===== src/rtl/data_mem_port_if.sv =====
// Data-memory bus seen from the memory stage: single outstanding req/ack
// transaction with byte enables and a word-aligned address.
interface data_mem_port_if;
  localparam int unsigned AW = 32;
  localparam int unsigned DW = 32;
  localparam int unsigned BW = DW / 8;

  logic          bus_req;
  logic          bus_we;
  logic [AW-1:0] bus_addr;
  logic [BW-1:0] bus_be;
  logic [DW-1:0] bus_wdata;
  logic          bus_ack;
  logic [DW-1:0] bus_rdata;

  modport master (
    output bus_req, bus_we, bus_addr, bus_be, bus_wdata,
    input  bus_ack, bus_rdata
  );

  modport slave (
    input  bus_req, bus_we, bus_addr, bus_be, bus_wdata,
    output bus_ack, bus_rdata
  );
endinterface


===== src/rtl/data_mem_port.sv =====
// Memory-stage data port: turns a load/store into one req/ack bus transaction,
// stalls the pipeline until it completes, and extracts/extends load data.
module data_mem_port #(
  parameter int unsigned TIMEOUT = 255
) (
  input  logic        i_clk,
  input  logic        i_rst,
  input  logic        i_en_access,
  input  logic        i_en_write,
  input  logic [1:0]  i_mask_type,
  input  logic        i_ext_type,
  input  logic [31:0] i_addr,
  input  logic [31:0] i_wdata,
  output logic [31:0] o_rdata,
  output logic        o_stall,
  output logic        o_misaligned,
  output logic        o_fault,
  data_mem_port_if.master bus
);

  localparam int unsigned DW = 32;
  localparam int unsigned BW = DW / 8;
  // Counter only needs to reach TIMEOUT-1; the last value is checked, not stored.
  localparam int unsigned CW = (TIMEOUT > 1) ? $clog2(TIMEOUT) : 1;
  localparam logic [CW-1:0] CNT_LAST = CW'(TIMEOUT - 1);

  localparam logic [1:0] MASK_BYTE = 2'b00;
  localparam logic [1:0] MASK_HALF = 2'b01;

  typedef enum logic [1:0] {
    S_IDLE = 2'b00,
    S_BUSY = 2'b01,
    S_DONE = 2'b10
  } state_e;

  state_e          state_q, state_d;
  logic [CW-1:0]   cnt_q, cnt_d;
  logic            req_q, req_d;
  logic            we_q, we_d;
  logic            ext_q, ext_d;
  logic [1:0]      mask_q, mask_d;
  logic [1:0]      off_q, off_d;
  logic [BW-1:0]   be_q, be_d;
  logic [DW-1:0]   addr_q, addr_d;
  logic [DW-1:0]   wdata_q, wdata_d;
  logic [DW-1:0]   rdata_q, rdata_d;
  logic            mis_q, mis_d;
  logic            fault_q, fault_d;

  logic            stall_c;
  logic            misaligned_c;
  logic [BW-1:0]   be_c;
  logic [DW-1:0]   wdata_c;
  logic [DW-1:0]   load_c;
  logic [7:0]      load_byte_c;
  logic [15:0]     load_half_c;

  // Half needs addr[0]==0; word (and the 11 encoding) needs addr[1:0]==0.
  assign misaligned_c = i_en_access &
                        (((i_mask_type == MASK_HALF) & i_addr[0]) |
                         (i_mask_type[1] & (i_addr[1:0] != 2'b00)));

  // Byte-lane placement of the store for the incoming request.
  always_comb begin : store_lanes
    be_c    = 4'b1111;
    wdata_c = i_wdata;
    case (i_mask_type)
      MASK_BYTE: begin
        be_c    = 4'b0001 << i_addr[1:0];
        wdata_c = {4{i_wdata[7:0]}};
      end
      MASK_HALF: begin
        be_c    = i_addr[1] ? 4'b1100 : 4'b0011;
        wdata_c = {2{i_wdata[15:0]}};
      end
      default: ;
    endcase
  end

  // Pick the addressed lane out of the returned word and extend it.
  always_comb begin : load_extract
    load_byte_c = bus.bus_rdata[{off_q, 3'b000} +: 8];
    load_half_c = bus.bus_rdata[{off_q[1], 4'b0000} +: 16];
    load_c      = bus.bus_rdata;
    case (mask_q)
      MASK_BYTE: load_c = {{24{~ext_q & load_byte_c[7]}}, load_byte_c};
      MASK_HALF: load_c = {{16{~ext_q & load_half_c[15]}}, load_half_c};
      default:   load_c = bus.bus_rdata;
    endcase
  end

  // Next-state and registered-output logic.
  always_comb begin : fsm_next
    state_d = state_q;
    cnt_d   = cnt_q;
    req_d   = req_q;
    we_d    = we_q;
    ext_d   = ext_q;
    mask_d  = mask_q;
    off_d   = off_q;
    be_d    = be_q;
    addr_d  = addr_q;
    wdata_d = wdata_q;
    rdata_d = rdata_q;
    mis_d   = 1'b0;
    fault_d = 1'b0;
    stall_c = 1'b0;

    case (state_q)
      S_IDLE: begin
        if (misaligned_c) begin
          mis_d = 1'b1;
        end else if (i_en_access) begin
          stall_c = 1'b1;
          we_d    = i_en_write;
          ext_d   = i_ext_type;
          mask_d  = i_mask_type;
          off_d   = i_addr[1:0];
          be_d    = be_c;
          wdata_d = wdata_c;
          addr_d  = {i_addr[31:2], 2'b00};
          req_d   = 1'b1;
          cnt_d   = '0;
          state_d = S_BUSY;
        end
      end

      S_BUSY: begin
        stall_c = 1'b1;
        // An ack on the final allowed cycle still completes normally.
        if (bus.bus_ack) begin
          req_d = 1'b0;
          if (!we_q) rdata_d = load_c;
          state_d = S_DONE;
        end else if (cnt_q == CNT_LAST) begin
          req_d   = 1'b0;
          fault_d = 1'b1;
          if (!we_q) rdata_d = '0;
          state_d = S_DONE;
        end else begin
          cnt_d = cnt_q + CW'(1);
        end
      end

      // Inputs still describe the retiring instruction, so never restart here.
      S_DONE: state_d = S_IDLE;

      default: state_d = S_IDLE;
    endcase
  end

  always_ff @(posedge i_clk or negedge i_rst) begin : state_regs
    if (!i_rst) begin
      state_q <= S_IDLE;
      cnt_q   <= '0;
      req_q   <= 1'b0;
      we_q    <= 1'b0;
      ext_q   <= 1'b0;
      mask_q  <= '0;
      off_q   <= '0;
      be_q    <= '0;
      addr_q  <= '0;
      wdata_q <= '0;
      rdata_q <= '0;
      mis_q   <= 1'b0;
      fault_q <= 1'b0;
    end else begin
      state_q <= state_d;
      cnt_q   <= cnt_d;
      req_q   <= req_d;
      we_q    <= we_d;
      ext_q   <= ext_d;
      mask_q  <= mask_d;
      off_q   <= off_d;
      be_q    <= be_d;
      addr_q  <= addr_d;
      wdata_q <= wdata_d;
      rdata_q <= rdata_d;
      mis_q   <= mis_d;
      fault_q <= fault_d;
    end
  end

  assign o_stall       = stall_c & i_rst;
  assign o_rdata       = rdata_q;
  assign o_misaligned  = mis_q;
  assign o_fault       = fault_q;
  assign bus.bus_req   = req_q;
  assign bus.bus_we    = we_q;
  assign bus.bus_addr  = addr_q;
  assign bus.bus_be    = be_q;
  assign bus.bus_wdata = wdata_q;

endmodule


===== src/flat_wrapper.sv =====
// flat-port wrapper written by rule: the top's interface ports become plain ports
module data_mem_port_flat 
#(
  parameter int unsigned TIMEOUT = 255
)
  (i_clk, i_rst, i_en_access, i_en_write, i_mask_type, i_ext_type, i_addr, i_wdata, o_rdata, o_stall, o_misaligned, o_fault, bus_bus_req, bus_bus_we, bus_bus_addr, bus_bus_be, bus_bus_wdata, bus_bus_ack, bus_bus_rdata);
  data_mem_port_if bus_i ();
  input  logic i_clk;
  input  logic i_rst;
  input  logic i_en_access;
  input  logic i_en_write;
  input  logic [1:0] i_mask_type;
  input  logic i_ext_type;
  input  logic [31:0] i_addr;
  input  logic [31:0] i_wdata;
  output logic [31:0] o_rdata;
  output logic o_stall;
  output logic o_misaligned;
  output logic o_fault;
  output wire logic [$bits(bus_i.bus_req)-1:0] bus_bus_req;
  output wire logic [$bits(bus_i.bus_we)-1:0] bus_bus_we;
  output wire logic [$bits(bus_i.bus_addr)-1:0] bus_bus_addr;
  output wire logic [$bits(bus_i.bus_be)-1:0] bus_bus_be;
  output wire logic [$bits(bus_i.bus_wdata)-1:0] bus_bus_wdata;
  input wire logic [$bits(bus_i.bus_ack)-1:0] bus_bus_ack;
  input wire logic [$bits(bus_i.bus_rdata)-1:0] bus_bus_rdata;
  assign bus_bus_req = bus_i.bus_req;
  assign bus_bus_we = bus_i.bus_we;
  assign bus_bus_addr = bus_i.bus_addr;
  assign bus_bus_be = bus_i.bus_be;
  assign bus_bus_wdata = bus_i.bus_wdata;
  assign bus_i.bus_ack = bus_bus_ack;
  assign bus_i.bus_rdata = bus_bus_rdata;
  data_mem_port #(.TIMEOUT(TIMEOUT)) u_core (.i_clk(i_clk), .i_rst(i_rst), .i_en_access(i_en_access), .i_en_write(i_en_write), .i_mask_type(i_mask_type), .i_ext_type(i_ext_type), .i_addr(i_addr), .i_wdata(i_wdata), .o_rdata(o_rdata), .o_stall(o_stall), .o_misaligned(o_misaligned), .o_fault(o_fault), .bus(bus_i));
endmodule

===== config.mk =====
export PLATFORM = asap7
export DESIGN_NAME = data_mem_port_flat
export DESIGN_NICKNAME = d
export VERILOG_FILES = /design/src/rtl/data_mem_port_if.sv /design/src/rtl/data_mem_port.sv /design/src/flat_wrapper.sv
export SDC_FILE = /design/constraint.sdc
export NUM_CORES = 1
export LEC_CHECK = 0
export BUFFER_PORTS_ARGS = -buffer_cell BUFx2_ASAP7_75t_R
export CAP_MARGIN = 20
export CELL_PAD_IN_SITES_DETAIL_PLACEMENT = 1
export CELL_PAD_IN_SITES_GLOBAL_PLACEMENT = 2
export CORE_MARGIN = 1.2
export CORE_UTILIZATION = 34
export CORNER = BC
export DETAILED_ROUTE_END_ITERATION = 16
export GPL_TIMING_DRIVEN = 0
export PLACE_DENSITY = 0.79
export SLEW_MARGIN = 20
export SYNTH_ARGS = -nofsm -noshare
export SYNTH_HDL_FRONTEND = slang
export SYNTH_SLANG_ARGS = --single-unit

===== constraint.sdc =====
# times in ps, capacitances in fF
create_clock -name i_clk -period 250 [get_ports i_clk]
set_input_delay 50 -clock i_clk [delete_from_list [all_inputs] [get_ports i_clk]]
set_output_delay 50 -clock i_clk [all_outputs]
set_load 2 [all_outputs]

==> results.txt, run 1 <==
The clock insertion delay at the later pin of the skew report is 62 ps. The number of maximum-capacitance violations came out at 0. The number of global-route vias before repair came out at 6966. The number of port buffers is 205.

The distinct cell type count after synthesis came out at 32. The total cell area at the placement stage came out at 113.1 µm². The cell sitting at the root of the clock tree is a BUFx4_ASAP7_75t_R. The flow ran to the end, and the final reports show no timing, DRC or antenna violations.

The count of pins on the block boundary is 209. The total global routing track utilization came out at 0.08845. The number of diodes is 0.

After floorplanning, the core was sized to cover 256.3 µm². The max-slew violation count was 0. The standby leakage power came out at 57.10 nW.

Entering global routing, the biggest net connects 47 pins. The effective utilization at floorplan is 0.3469. The final routed wire length divided by cell count is 2.254 µm.

The congestion estimate from routability-driven global placement came to 0.5419. Dividing the detail-routed via count by the number of cells gives 6.496. Clock-pin slew was measured on the worst setup and hold paths at 12 ps. The post-synthesis sequential element count is 117. The data required time of the worst path is 306 ps. The wire length reported by the detailed router is 2531 µm. The number of nets still failing antenna checks after routing is 0. The post-detailed-placement half-perimeter wirelength is 1997 µm. In this run the number of H-tree levels came out at 4. The hold slack is 2.073 ps. The area added between synthesis and finish is 33.91%.

The finished cells cover 119.1 µm². The total congestion overflow after global routing came out at 0. After detailed routing, the number of remaining DRC violations is 0. The highest net fanout along the worst path is 10. The clock period minus worst slack is 234.8 ps.

The maximum buffer depth of the clock tree is 2. The power density of the placed cells came out at 26370 mW/mm². Of the post-synthesis cell area, the dominant cell type holds 0.4988. The period utilization is 0.9393. The total iterations of the first detailed-routing run came out at 4. The largest individual stage delay along the critical path comes from the cell DFFASRHQNx1_ASAP7_75t_R. The relative slew slack is 0.7315.

VDD sags by at most 7500 µV. Sorting the synthesized cells by area gives the leading types as DFFASRHQNx1_ASAP7_75t_R (50%), AO21x1_ASAP7_75t_R (8.9%), INVx1_ASAP7_75t_R (6.2%). By instance count, the cell type seen most on the critical path is BUFx3_ASAP7_75t_R. The setup clock skew after layout is 3.921 ps. Setup repair after global routing left no endpoint under its margin. The type of destination of the critical path is a flip-flop. The number of buffers added by the clock tree synthesis step is 17. The part of the Yosys area used for sequential elements is 0.4988. The measured slew at the worst slew-check pin is 85.91 ps.

The CTS sink count is 117. In the final layout, the share of cells above drive strength 1 is 0.3960. The setup-violating endpoint count in the final report is 0. The final count of hold timing violations came out at 0. The average instance in the mapped netlist occupies 0.1385 µm².

The dominant register cell in the synthesized netlist is DFFASRHQNx1_ASAP7_75t_R. Walking the worst path, the cells encountered are OR4x1, OR5x1, BUFx3, AOI211x1, NAND2x2, BUFx3, AO221x2. The area enclosed by the die boundary is 344.9 µm².

The die width is 18.57 µm. The first-pass GRT wire length came out at 3824 µm. STA classifies the critical path startpoint as a flip-flop.

On the critical path the largest part of the delay comes from simple AND/OR/NAND/NOR gates. The number of instances in the synthesized netlist came out at 642. The arrival time at the worst endpoint is 291 ps.

Of all cell types, the one taking the most synthesized area is DFFASRHQNx1_ASAP7_75t_R. The number of design-rule violations left by the first detailed-router iteration is 155. The stage delay of the slowest cell on the critical path came out at 53 ps. The tightest min-delay check is of the in -> async type.

The routed via count is 7295. The share of flip-flops with an asynchronous set or reset is 1.000. The worst setup path is of the reg -> reg kind. TritonCTS built the clock tree. The cell area that synthesis handed to floorplanning was 88.92 µm². The worst path buffer plus inverter count came out at 2. The net count reported at finish is 1096. The count of yosys warnings during synthesis is 1. The height of the die is 18.57 µm.

The placement row count came out at 59. Derived from the worst setup path, the maximum achievable clock frequency is 4.259 GHz.
==> cell type report <==
type                       instances  area (µm²)
tie                              119       5.205
clock inverter                    11       1.268
clock buffer                      21       4.184
multi-input combinational        354       35.72
fill                            1805       137.3
sequential                       117       44.35
inverter                         126       5.511
timing repair buffer             214       16.14
tap                              118       3.441
buffer                            43       3.251
==> sequential cells by signal (all words and copies together) (netlist names) <==
signal,count
u_core.mask_q,2
u_core.bus.bus_be,4
u_core.o_fault,1
u_core.state_q,2
u_core.ext_q,1
u_core.bus.bus_we,1
u_core.cnt_q,8
u_core.o_rdata,32
u_core.o_misaligned,1
u_core.bus.bus_wdata,32
u_core.off_q,2
u_core.bus.bus_req,1
u_core.bus.bus_addr,30
==> stage by stage <==
stage	power, mW	instances	TNS (ps)	utilization	setup slack [ps]
global route	3.258	1123	0	0.4645	4.646
CTS	3.169	1119	0	0.4633	4.070
floorplan	1.899	759	0	-	35.54
global placement	2.317	1082	-112.9	0.4386	-112.9
detailed placement	2.326	1084	0	0.4411	4.124
finish	3.140	1123	0	0.4645	15.18
==> worst register-to-register path, delay by kind of cell (launching register included) <==
family	cells	stage delay, ps
AND/OR/NAND/NOR	3	78
buffers and inverters	2	40
flip-flops	1	53
AO/OA/AOI/OAI	2	58
==> synth_stat cells (5+ instances only) <==
library cell and number:
OA21x2_ASAP7_75t_R 14, AO32x1_ASAP7_75t_R 7, AND3x1_ASAP7_75t_R 55, BUFx2_ASAP7_75t_R 39, DFFASRHQNx1_ASAP7_75t_R 117, AO21x1_ASAP7_75t_R 90
AOI21x1_ASAP7_75t_R 20, AO22x1_ASAP7_75t_R 5, NOR2x1_ASAP7_75t_R 5, OA211x2_ASAP7_75t_R 26, AND4x1_ASAP7_75t_R 5, OR2x2_ASAP7_75t_R 19
OR3x1_ASAP7_75t_R 14, OAI22x1_ASAP7_75t_R 9, AND2x2_ASAP7_75t_R 26, AO221x2_ASAP7_75t_R 16, NAND2x1_ASAP7_75t_R 24, INVx1_ASAP7_75t_R 126
==> cell families after synthesis <==
| logic type | Yosys count | share of synthesized area |
|---|---|---|
| AO/OA/AOI/OAI | 196 | 0.2402 |
| buffers and inverters | 169 | 0.09854 |
| AND/OR/NAND/NOR | 154 | 0.1543 |
| flip-flops | 117 | 0.4988 |
| XOR/XNOR | 4 | 0.007214 |
| other | 2 | 0.0009838 |
==> power breakdown <==
group	internal, mW	switching, mW
Sequential	0.956	0.110
Clock	0.497	0.344
Combinational	0.592	0.641
==> cells in the final DEF, fill, tap and decap left out, drive strengths merged <==
master	instances
NAND2	25
INV	136
AO222	3
XNOR2	3
CKINVDC	1
BUF	278
AND4	5
OR2	19
AO21	90
AND2	26
AOI211	1
OAI21	3
TIEHI	117
OA211	26
OAI22	9
XOR2	1
TIELO	2
OR3	14
OA21	14
OR5	2
AOI21	20
AND5	1
NOR2	5
OR4	2
AOI22	2
AO221	16
DFFASRHQN	117
AO22	5
AND3	55
AO32	7
==> repair_timing <==
item,CTS,global route
resized for setup,0,1
setup buffers,0,2
hold endpoints to repair,12,20
hold buffers,3,3
endpoints found under the setup margin,0,1
==> per-layer routing <==
layer | vias to the layer above | routed length (µm) | GRT usage
M3 | 380 | 1168 | 0.1699
M1 | 2733 | - | -
M7 | - | 0 | 0
M4 | 125 | 263 | 0.04269
M5 | 2 | 124 | 0.03085
M6 | 0 | 0 | 0
M2 | 4055 | 974 | 0.1927
==> final timing paths <==
path | from | endpoint | slack, ps | cells after the start
worst max-delay path | u_core.cnt_q[5] | u_core.o_rdata[23] | 15 | 7
worst min-delay path | i_rst | u_core.o_rdata[29] | 2 | 2
worst max register to register | u_core.cnt_q[5] | u_core.o_rdata[23] | 15 | 7
worst min register to register | u_core.bus.bus_req | u_core.bus.bus_req | 39 | 1
max in group asynchronous | i_rst | u_core.cnt_q[1] | 212 | 2
min in group i_clk | bus_bus_rdata[19] | u_core.o_rdata[19] | 7 | 2
Note: power is estimated with default switching activity, not from simulation.
==> inputs of run 2 (changes only) <==
--- a/config.mk
+++ b/config.mk
@@ -6,7 +6,7 @@
 export NUM_CORES = 1
 export LEC_CHECK = 0
 export BUFFER_PORTS_ARGS = -buffer_cell BUFx2_ASAP7_75t_R
-export CAP_MARGIN = 20
+export CAP_MARGIN = 15
 export CELL_PAD_IN_SITES_DETAIL_PLACEMENT = 1
 export CELL_PAD_IN_SITES_GLOBAL_PLACEMENT = 2
 export CORE_MARGIN = 1.2
==> constraint.sdc (replaced) <==
# times in ps, capacitances in fF
create_clock -name i_clk -period 260 [get_ports i_clk]
set_input_delay 52 -clock i_clk [delete_from_list [all_inputs] [get_ports i_clk]]
set_output_delay 52 -clock i_clk [all_outputs]
set_load 2 [all_outputs]
==> run 2 against run 1 <==
Critical path depth down 1; sequential share of layout area up 0.060 points; total power down 3.9%; register-to-register slack better by 10 ps; critical endpoint is now o_stall; largest cell class unchanged; largest power group unchanged.
==> results.txt, run 2 (same netlist as run 1, synthesis figures left out) <==
The setup clock skew after layout is 3.941 ps. In this run the worst hold path is classified as in -> reg. In this run the count of I/O pins placed on the die edge is 209. Counting stages on the worst path, the most repeated cell is BUFx2_ASAP7_75t_R. The initial utilization of the core area, before any placement, comes to 0.3469.

The number of nets still failing antenna checks after routing is 0. After the first detailed-routing iteration, the DRC count stood at 182. The amount of wire on M3 after detailed routing came out at 1175 µm. The routability congestion estimate came out at 0.5419. The floorplan step defined a die boundary enclosing 344.9 µm². The share of cells above drive strength 1 is 0.3936.

The period utilization came out at 0.9622. The standby leakage power came out at 57.01 nW. At the worst endpoint, the arrival time is 198 ps. The first-pass GRT wire length came out at 3816 µm. The core region is 256.3 µm². Buffers added to address setup during post-CTS repair amount to 0. The number of port buffers is 205. Clock latency on the worst-skew pair, taken at its later pin, is 62 ps.

The power density of the placed cells came out at 25380 mW/mm². The routed layout has 7293 vias. In the routed layout, each cell is associated on average with a via count of 6.517. By startpoint and endpoint, the worst setup path is classified as in -> out.

The number of diodes is 0. The final routed wire length divided by cell count came out at 2.264 µm. The first detailed-routing pass ran for 4 iterations. The length of routed wiring on M2 came out at 974 µm. On the final layout, the worst hold slack is 4.091 ps. The clock input transition at the sequential cells of the worst setup and hold paths is 12 ps. The clock period minus worst slack came out at 250.2 ps. The area added between synthesis and finish came out at 33.69%. The timing-limited maximum frequency is 3.997 GHz. The number of buffers added by the clock tree synthesis step came out at 17.

The maximum number of pins on one net before global-route repair came out at 47. The TritonCTS clock tree is built. Setup repair after global routing left no endpoint under its margin.

In the layout the commonest cells are BUFx2_ASAP7_75t_R (245), INVx1_ASAP7_75t_R (126), DFFASRHQNx1_ASAP7_75t_R (117), TIEHIx1_ASAP7_75t_R (117), AO21x1_ASAP7_75t_R (90). The number of global-route vias before repair came out at 6962. At the pin with the least slew margin, the transition time is 84.29 ps. The root buffer cell chosen for the clock tree is BUFx4_ASAP7_75t_R.

The total global routing track utilization is 0.08825. The net count reported at finish came out at 1092. The relative slew slack came out at 0.7366.

The worst ir drop on vdd is 6953 µV. The height of the die is 18.57 µm. The stage delay of the slowest cell on the critical path came out at 31 ps. The routed design has 2533 µm of wire. The share of the core filled with cells in the final layout is 0.4638. The highest net fanout along the worst path came out at 10. The flow ran to the end, and the final reports show no timing, DRC or antenna violations. The critical path startpoint category is an input pin. The maximum level of the CTS H-tree came out at 4. The number of remaining DRC errors came out at 0. The total length of routed M4 wires came out at 258 µm. The HPWL after detailed placement is 1997 µm. The type of destination of the critical path is an output port. The final count of hold timing violations is 0. The number of cells in the design after placement is 1084. The setup-violating endpoint count in the final report came out at 0.

The total congestion overflow after global routing is 0. Excluding fillers, the count of instances in the completed layout stands at 1119. The filler cells instantiated in the layout total 1799.

The max-slew violation count came out at 0. For the worst setup path, the data required time is 208 ps. The signal on the critical path passes through BUFx2, AO21x1, AOI21x1, BUFx2, OA211x2, BUFx2. Counting along the longest clock path gives a buffer depth of 2. The tool flagged a number of max-cap violations equal to 0. The placement row count came out at 59.

On the critical path, the stage with the largest delay is an instance of BUFx2_ASAP7_75t_R. The die width came out at 18.57 µm. The commonest non-fill, non-tap cell in the layout is BUFx2_ASAP7_75t_R. The CTS sink count came out at 117.
-- run 2: changes by cell type in the layout (fill, tap and decap cells not counted), sizes merged --
cell,delta
BUF,-4
-- run 2: metrics by stage --
| stage | power (mW) | instance area [µm²] | worst slack [ps] | setup TNS (ps) |
|---|---|---|---|---|
| after floorplan | 1.826 | 94.04 | 41.54 | 0 |
| after global placement | 2.228 | 112.4 | -106.9 | -106.9 |
| after detailed placement | 2.236 | 113.1 | 10.12 | 0 |
| after CTS | 3.047 | 118.7 | 5.785 | 0 |
| after global routing | 3.132 | 118.9 | 3.541 | 0 |
| final | 3.017 | 118.9 | 9.840 | 0 |
-- run 2: where the power goes --
part	switching, mW	internal (mW)	leakage, nW
Sequential	0.106	0.919	13.3
Combinational	0.615	0.569	38.9
Clock	0.330	0.478	4.80
-- run 2: worst max-delay path, delay by kind of cell --
| family | cells | cell delay, ps |
|---|---|---|
| buf+inv | 3 | 66 |
| compound gates | 3 | 74 |
-- run 2: worst paths after layout --
path / cells past startpoint / slack (ps) / start / endpoint
min in group asynchronous: 2 / 4 / i_rst / u_core.o_rdata[25]
setup reg to reg: 7 / 26 / u_core.cnt_q[5] / u_core.o_rdata[28]
max in group asynchronous: 3 / 176 / i_rst / u_core.o_misaligned
hold / removal: 2 / 4 / i_addr[14] / u_core.bus.bus_addr[14]
hold reg to reg: 1 / 39 / u_core.bus.bus_req / u_core.bus.bus_req
setup / recovery: 6 / 10 / i_mask_type[1] / o_stall
-- run 2: final cells by class --
type | instances | area, µm² | area share
clock inverters | 11 | 1.268 | 0.01067
plain buffers | 43 | 3.251 | 0.02735
well taps | 118 | 3.441 | 0.02894
inverters | 126 | 5.511 | 0.04636
clock buffers | 21 | 4.184 | 0.03520
flip-flops and latches | 117 | 44.35 | 0.3731
repair buffers | 210 | 15.95 | 0.1342
multi-input cells | 354 | 35.72 | 0.3005
tie cells | 119 | 5.205 | 0.04378
-- run 2: layer usage --
metal  up-vias  global-route usage  share of wire
M7           -                   0              0
M6           0                   0              0
M2        4069              0.1920           0.38
M1        2725                   -              -
M4         125             0.04269           0.10
M3         372              0.1696           0.46
M5           2             0.03085          0.049
-- run 2: repair_timing --
item	in CTS	in global routing
endpoints found under the setup margin	0	1
gates resized for setup	0	2
hold buffers	2	0
hold endpoints to repair	10	0
==> inputs of run 3 (changes only) <==
--- a/config.mk
+++ b/config.mk
@@ -14,7 +14,7 @@
 export CORNER = BC
 export DETAILED_ROUTE_END_ITERATION = 16
 export GPL_TIMING_DRIVEN = 0
-export PLACE_DENSITY = 0.79
+export PLACE_DENSITY = 0.87
 export SLEW_MARGIN = 20
 export SYNTH_ARGS = -nofsm -noshare
 export SYNTH_HDL_FRONTEND = slang
==> run 3 against run 2 <==
Sequential share of layout area shrank 0.28 points; die area is the same; clock skew grew 0.087 ps; count of clock-buffer cells in the layout shrank 4; cell area grew 0.76%; worst hold slack lost 2.0 ps; critical endpoint unchanged; largest power group unchanged.
==> results.txt, run 3 (same netlist as run 1, synthesis figures left out) <==
The setup clock skew after layout came out at 4.028 ps. TritonCTS built the clock tree. The number of design-rule violations left by the first detailed-router iteration is 170. The wire length reported by the detailed router is 2553 µm. The maximum number of pins on one net before global-route repair is 46. STA puts the critical path data required time at 208 ps.

The maximum level of the CTS H-tree came out at 4. The worst setup path is of the in -> out kind. The global routing usage on M2 is 0.1966. In the layout the commonest cells are BUFx2_ASAP7_75t_R (246), INVx1_ASAP7_75t_R (126), DFFASRHQNx1_ASAP7_75t_R (117), TIEHIx1_ASAP7_75t_R (117), AO21x1_ASAP7_75t_R (90).

The clock share of power is 0.262. Summing all non-filler instances in the final layout gives an area of 119.8 µm². Dividing the detail-routed via count by the number of cells gives 6.590.

Dividing the detail-routed wire length by the instance count gives 2.279 µm. STA classifies the critical path endpoint as an output port. Broken down by cell family, the worst path's largest delay share belongs to compound AO/OA/AOI/OAI gates. The internal power contribution came out at 1.900 mW.

The tool flagged a number of max-cap violations equal to 0. Timing would allow up to 3.994 GHz. The count of buffers added by post-CTS timing repair for setup is 0.

Of the cells placed in the final design, the portion with a size suffix greater than 1 is 0.3942. The length of routed wiring on M2 is 965 µm. The combinational group share of total power is 0.396.

The hold slack is 2.092 ps. The largest individual stage delay along the critical path comes from the cell BUFx2_ASAP7_75t_R. The arrival time at the worst endpoint came out at 198 ps. The number of buffers added by the clock tree synthesis step came out at 17.

Power spread over the standard cell area amounts to 25020 mW/mm². The first-pass GRT wire length is 3843 µm. The total global routing track utilization came out at 0.08907. The number of nets still failing antenna checks after routing is 0. The routability congestion estimate came out at 0.5362.

The tightest min-delay check is of the in -> async type. The effective utilization at floorplan is 0.3469. The number of diodes came out at 0. The stage delay of the slowest cell on the critical path is 31 ps. Of the total power, the share spent switching nets is 0.3660. Detailed routing inserted a total of 7381 vias. Once detailed placement completed, the half-perimeter wirelength came to 2001 µm.

Of the available clock period, the critical path in the final layout requires 0.9629. For this run, global-route usage on M3 was measured as 0.1681. The flow ran to the end, and the final reports show no timing, DRC or antenna violations.

Headroom to the max-slew limit came out at 0.7137. The die covers 344.9 µm². The routing usage on M4 came out at 0.04823. The CTS sink count is 117. The die width came out at 18.57 µm. The die is 18.57 µm tall.

The clock input transition at the sequential cells of the worst setup and hold paths came out at 13 ps. The worst path buffer plus inverter count is 3. The final count of hold timing violations is 0. The total length of routed M4 wires came out at 328 µm. Row generation in the floorplan step produced 59 rows.

Summing all flip-flop and latch instances after layout gives 44.35 µm². The net count of the finished layout is 1093. The critical path goes through BUFx2, AO21x1, AOI21x1, BUFx2, OA211x2, BUFx2. Setup repair after global routing left no endpoint under its margin. The sequential power share came out at 0.343. The filler cells instantiated in the layout total 1761.

For this run, design rule violations remaining after detail routing come to 0. Clock latency on the worst-skew pair, taken at its later pin, is 62 ps. Along the worst path, the maximum fanout reaches 10. Leaving out fill and tap cells, the most frequent cell in the layout is BUFx2_ASAP7_75t_R.

In this run the most used layer during global routing was M2. The area of the core is 256.3 µm². The total congestion overflow after global routing came out at 0.

For the pin with the worst max-slew slack, the measured transition is 91.62 ps. The number of port buffers came out at 205. Relative to the synthesized area, the layout overhead comes to 34.71%. The standby leakage power came out at 56.79 nW.

The placed instances occupy a cell area of 113.1 µm². Among the stages of the critical path, the cell type that occurs most often is BUFx2_ASAP7_75t_R. The setup-violating endpoint count in the final report is 0. The switching power summed over all nets came out at 1.097 mW. The tree is rooted in a BUFx4_ASAP7_75t_R. Across the VDD grid, the largest voltage drop is 7608 µV. The clock period minus worst slack is 250.4 ps.

The amount of wire on M3 after detailed routing is 1159 µm. The number of global-route vias before repair is 7094. The max-slew violation count came out at 0. The reg-to-reg setup timing slack is 29 ps. STA classifies the critical path startpoint as an input pin.

The count of pins on the block boundary is 209. No sink is reached through more buffers than the 2 on the longest clock path. Before antenna repair, the detailed router went through 4 iterations.

The multi-input combinational cells in the finished layout cover a total of 35.72 µm².
run 3: cell types whose count changed in the layout (fill, tap and decap cells not counted), sizes merged:
cell,change
INV,-1
BUF,-3
CKINVDC,+5
run 3: layout make-up:
type | count | share of cell area
Buffer | 43 | 0.02714
Timing Repair Buffer | 211 | 0.1338
Sequential cell | 117 | 0.3703
Inverter | 126 | 0.04601
Clock inverter | 15 | 0.02434
Tie cell | 119 | 0.04345
Multi-Input combinational cell | 354 | 0.2982
Clock buffer | 17 | 0.02812
Tap cell | 118 | 0.02872
run 3: repair_timing:
action,CTS,global route
endpoints found under the setup margin,0,1
hold buffers,2,1
endpoints found under the hold margin,9,1
resized for setup,0,2
run 3: per-stage QoR:
stage          utilization  TNS, ps  power, mW  cells  setup slack [ps]
2_1_floorplan            -        0      1.826    759             41.54
3_3_place_gp        0.4386   -105.5      2.225   1082            -105.5
3_5_place_dp        0.4411        0      2.237   1084             10.21
4_1_cts             0.4662        0      3.017   1118             4.075
5_1_grt             0.4673        0      3.110   1120             3.844
6_report            0.4673        0      2.997   1120             9.641
run 3: final timing paths:
path,start,end,depth (start not counted)
max in group asynchronous,i_rst,u_core.bus.bus_wdata[5],3
min reg2reg,u_core.o_rdata[8],u_core.o_rdata[8],1
min,i_rst,u_core.o_rdata[26],2
max reg2reg,u_core.cnt_q[5],u_core.o_rdata[23],7
min in group i_clk,i_ext_type,u_core.ext_q,2
max,i_mask_type[1],o_stall,6
run 3: power by group through the flow:
stage	combinational [mW]	sequential, mW	clock, mW
2_1_floorplan	0.799	1.03	0
5_1_grt	1.25	1.04	0.817
3_5_place_dp	1.19	1.04	0
3_3_place_gp	1.18	1.04	0
4_1_cts	1.20	1.03	0.790
6_report	1.19	1.03	0.784
run 3: metal layers:
layer / vias up / share of wire
M7: - / 0
M6: 0 / 0.00078
M5: 2 / 0.038
M4: 103 / 0.13
M3: 471 / 0.45
M2: 4078 / 0.38
M1: 2727 / -
